===== config.mk =====
export PLATFORM = asap7
export DESIGN_NAME = tsc_event_trigger
export DESIGN_NICKNAME = d
export VERILOG_FILES = /design/src/rtl/tsc_pkg.sv /design/src/rtl/tsc_cond_gen.sv /design/src/rtl/tsc_event_trigger.sv
export SDC_FILE = /design/constraint.sdc
export NUM_CORES = 1
export LEC_CHECK = 0
export ABC_AREA = 1
export BUFFER_PORTS_ARGS = -buffer_cell BUFx2_ASAP7_75t_R
export CAP_MARGIN = 20
export CELL_PAD_IN_SITES_DETAIL_PLACEMENT = 1
export CELL_PAD_IN_SITES_GLOBAL_PLACEMENT = 1
export CORE_UTILIZATION = 37
export CORNER = BC
export CTS_CLUSTER_DIAMETER = 25
export DETAILED_ROUTE_END_ITERATION = 6
export PLACE_DENSITY_LB_ADDON = 0.1
export RECOVER_POWER = 25
export SLEW_MARGIN = 10
export SYNTH_ARGS = -nofsm -noshare
export SYNTH_HDL_FRONTEND = slang
export SYNTH_SLANG_ARGS = --single-unit

===== constraint.sdc =====
# times in ps, capacitances in fF
create_clock -name clk -period 160 [get_ports clk]
set_input_delay 32 -clock clk [delete_from_list [all_inputs] [get_ports clk]]
set_output_delay 32 -clock clk [all_outputs]
set_load 0.5 [all_outputs]

===== src/rtl/tsc_pkg.sv =====
// -----------------------------------------------------------------------------
// tsc_pkg
// Shared definitions for the event trigger block: counting-mode constants,
// FSM state encoding and a constant-evaluable ceil(log2) helper used to size
// the event counter.
// -----------------------------------------------------------------------------
package tsc_pkg;

  // Counting modes
  localparam int MODE_CUMUL  = 32'sd0;  // count every cycle cond is true
  localparam int MODE_CONSEC = 32'sd1;  // count consecutive cond cycles, restart on a gap
  localparam int MODE_EDGE   = 32'sd2;  // count rising edges of cond

  // FSM state encoding
  typedef enum logic [1:0] {
    ST_IDLE  = 2'd0,
    ST_COUNT = 2'd1,
    ST_FIRED = 2'd2
  } state_e;

  // ceil(log2(value)); returns 0 for value <= 1
  function automatic int unsigned clog2(input int unsigned value);
    int unsigned result;
    result = 32'd0;
    for (int i = 0; i < 31; i++) begin
      if ((32'd1 << i) < value) begin
        result = 32'(i) + 32'd1;
      end
    end
    return result;
  endfunction

endpackage


===== src/rtl/tsc_cond_gen.sv =====
// -----------------------------------------------------------------------------
// tsc_cond_gen
// Reduces the masked condition channels to a single condition bit, keeps a
// one-cycle history of it (only advanced while enabled) and derives the
// per-cycle qualifying event according to the counting mode.
//
// Ports
//   clk      in   clock
//   rst_n    in   asynchronous active-low reset
//   i_en     in   history update enable
//   i_clr    in   synchronous clear of the condition history
//   i_mask   in   1 = channel participates
//   i_r      in   condition channel inputs
//   o_cond   out  combinational masked AND of participating channels
//   o_event  out  qualifying event for the selected mode
// -----------------------------------------------------------------------------
module tsc_cond_gen
  import tsc_pkg::*;
#(
  parameter int NUM_IN = 2,
  parameter int MODE   = MODE_CUMUL
) (
  input  logic              clk,
  input  logic              rst_n,
  input  logic              i_en,
  input  logic              i_clr,
  input  logic [NUM_IN-1:0] i_mask,
  input  logic [NUM_IN-1:0] i_r,
  output logic              o_cond,
  output logic              o_event
);

  logic w_cond;
  logic r_cond_q;

  // Unmasked channels are forced true for the AND; an all-zero mask never qualifies.
  assign w_cond = (|i_mask) & (&(i_r | ~i_mask));
  assign o_cond = w_cond;

  // Condition history, used by edge mode to spot a 0->1 transition
  always_ff @(posedge clk or negedge rst_n) begin
    if (!rst_n) begin
      r_cond_q <= 1'b0;
    end else if (i_clr) begin
      r_cond_q <= 1'b0;
    end else if (i_en) begin
      r_cond_q <= w_cond;
    end else begin
      r_cond_q <= r_cond_q;
    end
  end

  // Event selection per counting mode
  always_comb begin
    o_event = 1'b0;
    case (MODE)
      MODE_CUMUL:  o_event = w_cond;
      MODE_CONSEC: o_event = w_cond;
      MODE_EDGE:   o_event = w_cond & ~r_cond_q;
      default:     o_event = 1'b0;
    endcase
  end

endmodule


===== src/rtl/tsc_event_trigger.sv =====
// -----------------------------------------------------------------------------
// tsc_event_trigger
// N-channel masked trigger condition qualified by a saturating event counter.
// The trigger fires once THRESHOLD qualifying events have been counted while
// armed; it then either holds until clr/reset (STICKY=1) or pulses for one
// cycle and re-arms with a cleared count (STICKY=0).
//
// Ports
//   clk        in   clock, all state on posedge
//   rst_n      in   asynchronous active-low reset
//   en         in   arm/count enable
//   clr        in   synchronous clear of count, trigger and condition history
//   mask       in   NUM_IN, 1 = channel participates
//   r          in   NUM_IN, condition channel inputs
//   trigger    out  registered trigger (state == FIRED)
//   armed      out  registered armed flag (state == COUNT)
//   hit_count  out  CNT_W, current event count, saturates at THRESHOLD
// -----------------------------------------------------------------------------
module tsc_event_trigger
  import tsc_pkg::*;
#(
  parameter int NUM_IN    = 2,
  parameter int THRESHOLD = 4,
  parameter int MODE      = MODE_CUMUL,
  parameter int STICKY    = 1,
  parameter int CNT_W     = (clog2(THRESHOLD + 1) < 32'd1) ? 32'd1 : int'(clog2(THRESHOLD + 1))
) (
  input  logic              clk,
  input  logic              rst_n,
  input  logic              en,
  input  logic              clr,
  input  logic [NUM_IN-1:0] mask,
  input  logic [NUM_IN-1:0] r,
  output logic              trigger,
  output logic              armed,
  output logic [CNT_W-1:0]  hit_count
);

  localparam logic [CNT_W-1:0] TH_C = CNT_W'(THRESHOLD);

  state_e           r_state;
  state_e           w_state_nxt;
  logic [CNT_W-1:0] r_cnt;
  logic [CNT_W-1:0] w_cnt_nxt;
  logic [CNT_W-1:0] w_cnt_inc;
  logic             r_trigger;
  logic             r_armed;
  logic             w_cond;
  logic             w_event;

  tsc_cond_gen #(
    .NUM_IN (NUM_IN),
    .MODE   (MODE)
  ) u_cond_gen (
    .clk     (clk),
    .rst_n   (rst_n),
    .i_en    (en),
    .i_clr   (clr),
    .i_mask  (mask),
    .i_r     (r),
    .o_cond  (w_cond),
    .o_event (w_event)
  );

  assign w_cnt_inc = r_cnt + CNT_W'(1'b1);

  // Next-state and next-count logic; clr overrides enable and any event
  always_comb begin
    w_state_nxt = r_state;
    w_cnt_nxt   = r_cnt;
    if (clr) begin
      w_state_nxt = ST_IDLE;
      w_cnt_nxt   = '0;
    end else begin
      case (r_state)
        ST_IDLE: begin
          // Arming cycle only; counting starts from the next cycle.
          if (en) begin
            w_state_nxt = ST_COUNT;
          end else begin
            w_state_nxt = ST_IDLE;
          end
        end
        ST_COUNT: begin
          if (!en) begin
            // Leave counting with the count frozen so a later re-arm resumes it.
            w_state_nxt = ST_IDLE;
          end else if (w_event) begin
            if (r_cnt >= TH_C) begin
              w_state_nxt = ST_FIRED;
              w_cnt_nxt   = TH_C;
            end else if (w_cnt_inc == TH_C) begin
              w_state_nxt = ST_FIRED;
              w_cnt_nxt   = w_cnt_inc;
            end else begin
              w_cnt_nxt   = w_cnt_inc;
            end
          end else if ((MODE == MODE_CONSEC) && !w_cond) begin
            w_cnt_nxt = '0;
          end else begin
            w_cnt_nxt = r_cnt;
          end
        end
        ST_FIRED: begin
          // Events are ignored here; the count stays saturated until re-arm.
          if (STICKY != 0) begin
            w_state_nxt = ST_FIRED;
          end else begin
            w_cnt_nxt = '0;
            if (en) begin
              w_state_nxt = ST_COUNT;
            end else begin
              w_state_nxt = ST_IDLE;
            end
          end
        end
        default: begin
          w_state_nxt = ST_IDLE;
          w_cnt_nxt   = '0;
        end
      endcase
    end
  end

  // State, counter and output registers; outputs decoded from next state so
  // they change on the same edge as the state
  always_ff @(posedge clk or negedge rst_n) begin
    if (!rst_n) begin
      r_state   <= ST_IDLE;
      r_cnt     <= '0;
      r_trigger <= 1'b0;
      r_armed   <= 1'b0;
    end else begin
      r_state   <= w_state_nxt;
      r_cnt     <= w_cnt_nxt;
      r_trigger <= (w_state_nxt == ST_FIRED);
      r_armed   <= (w_state_nxt == ST_COUNT);
    end
  end

  assign trigger   = r_trigger;
  assign armed     = r_armed;
  assign hit_count = r_cnt;

endmodule


=== Word level (Yosys, flattened, before mapping) ===
Cells that the tools add are included.

* Add/sub/neg operators: 1
* Magnitude comparators: 1
* Equality and inequality tests: 8
* Muxes and demuxes: 12
* Bitwise gates (word level): 3
* Reductions and logical operators: 5

{| class="wikitable"
|+ Operators with widths
! cell !! number
|-
| 2-to-1 mux 3 bit || 4
|-
| 2-to-1 mux 2 bit || 5
|-
| one-hot mux 2 bit (3 select lines) || 1
|-
| one-hot mux 3 bit (2 select lines) || 1
|-
| == test 2 x 1 -> 1 bit, second input constant || 2
|-
| == test 2 bit, second input constant || 2
|-
| OR reduction 2 bit || 2
|-
| adder 3 x 1 -> 3 bit, second input constant || 1
|-
| == test 3 bit, second input constant || 1
|-
| >= comparator 3 bit, second input constant || 1
|-
| != test 3 x 2 -> 1 bit, second input constant || 1
|-
| != test 3 bit, second input constant || 1
|-
| AND reduction 3 bit || 1
|-
| logical NOT 2 bit || 1
|-
| != test 2 x 1 -> 1 bit, second input constant || 1
|-
| inverter 2 bit || 1
|-
| OR 2 bit || 1
|-
| AND reduction 2 bit || 1
|-
| bitwise AND 1 bit || 1
|-
| 2-to-1 mux 1 bit || 1
|}

* Register bits after elaboration: 7
* Input bits: 8

=== Longest topological paths before layout ===
* Depth in word-level cells: 9
* Gate-level depth with buffers: 6
* Mapped depth without buffers: 6

=== Modules after synthesis ===
A second synthesis with hierarchy kept.

* Cells, all modules: 43
* Area total of the unflattened synthesis: 5.468 um^2

{| class="wikitable"
|+ Modules (own cells, without submodules)
! module !! times used !! cells each !! area each (um^2)
|-
| tsc_event_trigger || 1 || 36 || 4.913
|-
| tsc_cond_gen || 1 || 7 || 0.554
|}

=== Worst setup path before layout ===
Ideal clock, no wire load.

* Path kind: reg-to-reg
* Start: reg r_state[0]
* End: reg r_cnt[0], in the netlist hit_count[0]
* Setup time: 14.9 ps
* Arrival time: 116.7 ps
* Data required time: 145.1 ps
* Path slack: 28.4 ps
* Cell stages (with the launch flop): 6
* Period minus slack after synthesis: 131.6 ps
* Cells stage by stage: DFFASRHQNx1 > INVx4 > NOR2x1 > INVx1 > NAND3x1 > NAND2x2

* Cells in the longest elaborated chain, start to end: 4
* Elaborated cells between the ends (all ways): 10
* Those cells by class: 5 x eq/ne; 2 x mux; 3 x reduce/logical

{| class="wikitable"
|+ Ends and longest elaborated chain
! element !! line !! text
|-
| from (decl) || tsc_event_trigger.sv:41 || <nowiki>state_e r_state;</nowiki>
|-
| from (signal assigned) || tsc_event_trigger.sv:134 || <nowiki>r_state <= w_state_nxt;</nowiki>
|-
| == test 2 bit or logical NOT 2 bit (tied branches) || tsc_event_trigger.sv:75 || <nowiki>case (r_state)</nowiki>
|-
| OR reduction 2 bit (no line) || -- ||
|-
| one-hot mux 3 bit (2 select lines) or != test 2 x 1 -> 1 bit (tied branches) || -- ||
|-
| 2-to-1 mux 3 bit or AND reduction 3 bit (tied branches) || -- ||
|-
| to (signal assigned) || tsc_event_trigger.sv:135 || <nowiki>r_cnt <= w_cnt_nxt;</nowiki>
|-
| to (decl) || tsc_event_trigger.sv:43 || <nowiki>logic [CNT_W-1:0] r_cnt;</nowiki>
|}

Parallel ways exist; a longest one is shown, timed or not.
A chain may end at the register's enable or synchronous reset.

=== Worst setup path after layout ===
Same ends and word-level chain as after synthesis.

==> metrics.md <==
| Metric | Value |
|---|---|
| Status | `completed` |
| PnR worst setup slack | `17.94 ps` |
| Stages on worst setup path | `5` |
| CP Class | `register to register` |
| DRT Pass-1 Iters | `2` |
| Final cell utilization of the core | `55.09%` |
| Worst Clk Skew | `1.679 ps` |
| Post-CTS sizing | `0` |
| Max Fclk | `7039 MHz` |
| Yosys top cell area share | `31.71%` |
| Clock Latency Late Sink | `27 ps` |
| IO buf count | `12` |
| Avg Synthesized Cell Area | `0.1220 um^2` |
| Num CTS Buffers | `3` |
| DP Worst Slack | `21.67 ps` |
| Routed WL | `130 um` |
| Final Max Tran Viols | `0` |
| Worst Hold Class | `input port to asynchronous set/reset pin` |
| Final period util | `88.79%` |
| Overall Global Routing Usage | `5.194%` |
| Tmin final | `142.1 ps` |
| Area contributors post-synth | `DFFASRHQNx1 (32%), NAND2x1 (12%), OAI21x1 (12%)` |
| Die H | `6.019 um` |
| Drt initial violations | `6` |
| Post-place instance area | `7.844 um^2` |
| Area growth syn-to-layout | `37.31%` |
| Share of layout cells above drive strength 1 | `38.57%` |
| Worst r2r path cells | `5` |
| Post-DR vias/cell | `4.704` |
| Setup TNS | `0 ps` |
| Vias in the first global route | `484` |
| Req. time, crit path | `173 ps` |
| GP Congestion | `0.4788` |
| Post-synth ARST share | `100.0%` |
| Crit-path max FO | `4` |
| CTS tree | `built` |
| Mapped Area | `5.978 um^2` |
| Synth warn | `1` |
| Starting density of the core | `40.12%` |
| Startpoint Class | `register` |
| Rows | `14` |
| Critical-path top delay cell | `DFFASRHQNx1` |
| DP HPWL | `104.8 um` |
| Die Area | `36.23 um^2` |
| Top FF cell, synth | `DFFASRHQNx1` |
| Post-synthesis cell type count | `17` |
| Crit path cell chain | `INVx4 > NOR2x1 > INVx1 > NAND3x1 > NAND2x2` |
| Post-Synthesis Cells | `49` |
| # setup viols final | `0` |
| Power Dens Cells | `14710 nW/um^2` |
| Critical Path End Type | `register` |
| GR Overflow Total | `0` |
| Post-synth top cells | `NAND2x1 (8), INVx1 (7), NOR2x1 (6), OAI21x1 (6), DFFASRHQNx1 (5)` |
| M2 Use GR | `9.615%` |
| Io pins | `13` |
| CTS Sinks | `5` |
| H-tree levels | `1` |
| Largest net degree at the start of global routing | `6` |
| WP data arrival | `155 ps` |
| Layout net count | `79` |
| Final Hold Vio Count | `0` |
| Clock slew seen by the registers of the worst setup and hold paths | `11 ps` |
| Critical path buffers and inverters | `2` |
| Relative slew slack | `88.58%` |
| Delay-heaviest family, CP | `flip-flops` |
| Core footprint | `14.90 um^2` |
| Max-cap violations | `0` |
| Grt M3 use | `10.60%` |
| R2R Setup Slk | `18 ps` |
| Busiest layer in global routing | `M3` |
| Synth area leader | `DFFASRHQNx1` |
| Final Hold Slack | `9.587 ps` |
| Sequential cell area fraction in the yosys report | `31.71%` |
| Via count | `461` |
| Chip width | `6.019 um` |
| Ant. Diodes | `0` |
| FF+latch count, synth | `5` |
| Worst Tran Pin Value | `36.54 ps` |
| Critical Path Sink | `hit_count[0]$_DFFE_PN0P_` |
| Most frequent cell after synthesis | `NAND2x1` |
| Root Driver | `BUFx2` |
| Max incr delay on CP | `52 ps` |
| WL/cell | `1.327 um` |
| Maximum vdd ir drop | `0.002237 V` |
| M4 Use GR | `3.016%` |
| RSZ-0062 raised after global routing | `no` |
| Worst reg2reg endpoint | `hit_count[0]$_DFFE_PN0P_` |
| DR DRC count | `0` |
| First-pass GRT wire length | `215 um` |
| Post-DRT Antenna Nets | `0` |
| Leak pwr | `3.990 nW` |
| Worst Setup SP | `r_state[0]$_DFF_PN0_` |
| Final Cell Area | `8.209 um^2` |
| R2R Path Start | `r_state[0]$_DFF_PN0_` |
| Clock Tree Buf Depth | `2` |
[how the worst min path moves through the flow]
| stage | cells after the start | start | endpoint |
|---|---|---|---|
| finish | 2 | rst_n | r_state[0]$_DFF_PN0_ |
| floorplan | 0 | rst_n | hit_count[0]$_DFFE_PN0P_ |
| detailed placement | 1 | rst_n | r_state[0]$_DFF_PN0_ |
| global placement | 1 | rst_n | r_state[0]$_DFF_PN0_ |
| global route | 2 | rst_n | r_state[0]$_DFF_PN0_ |
| CTS | 2 | rst_n | r_state[0]$_DFF_PN0_ |
[stage by stage]
stage	cells	total power (W)
floorplan	53	0.00005448
CTS	98	0.0001209
global placement	93	0.00006482
global route	98	0.0001256
detailed placement	93	0.00006503
finish	98	0.0001207
[kinds of logic after synthesis]
kind of cell | Yosys count | synth area share, %
and+or+nand+nor | 23 | 40.24
buffers and inverters | 11 | 10.00
AOI/OAI and AO/OA | 9 | 17.32
DFF | 5 | 31.71
other | 1 | 0.7317
[layout make-up]
class                      count  area, um^2
multi-input combinational     32       3.441
timing repair buffer          13      0.9477
inverter                      11      0.5978
tie                            5      0.2187
sequential                     5       1.895
tap                           28      0.8165
fill                         128       6.692
clock buffer                   4      0.2916
[registers in the layout, indices dropped and copies added, names as in the netlist]
register and cells:
hit_count 3, trigger 1, r_state 1
[worst reg2reg max path: cells and delay by family (launching register included)]
kind,cells,stage delay (ps)
simple gates,3,41
buf+inv,2,35
flops,1,52
[report_power, final]
group          switching, W  internal, W   total, W
Combinational     0.0000207    0.0000123  0.0000330
Clock             0.0000229    0.0000328  0.0000558
Sequential       0.00000195    0.0000300  0.0000320
Total             0.0000456    0.0000751   0.000121
[layer usage]
layer,wire [um],part of all wire (%)
M2,51,39
M5,7,5.4
M7,0,0
M3,64,49
M4,6,4.6
M6,0,0
[cell usage in the layout, fill, tap and decap left out, drive strengths merged]
| master | instances |
|---|---|
| OA21 | 1 |
| BUF | 17 |
| NOR3 | 1 |
| AND3 | 1 |
| INV | 11 |
| OR2 | 1 |
| DFFASRHQN | 5 |
| TIEHI | 5 |
| AOI21 | 2 |
| NOR2 | 7 |
| AND2 | 1 |
| OAI21 | 6 |
| NAND3 | 2 |
| NAND2 | 10 |
[what timing repair did]
item                                   in CTS  in global routing
setup buffers                               0                  0
endpoints found under the hold margin       4                  0
hold buffers                                1                  0
Power figures use the tool's default switching activity.
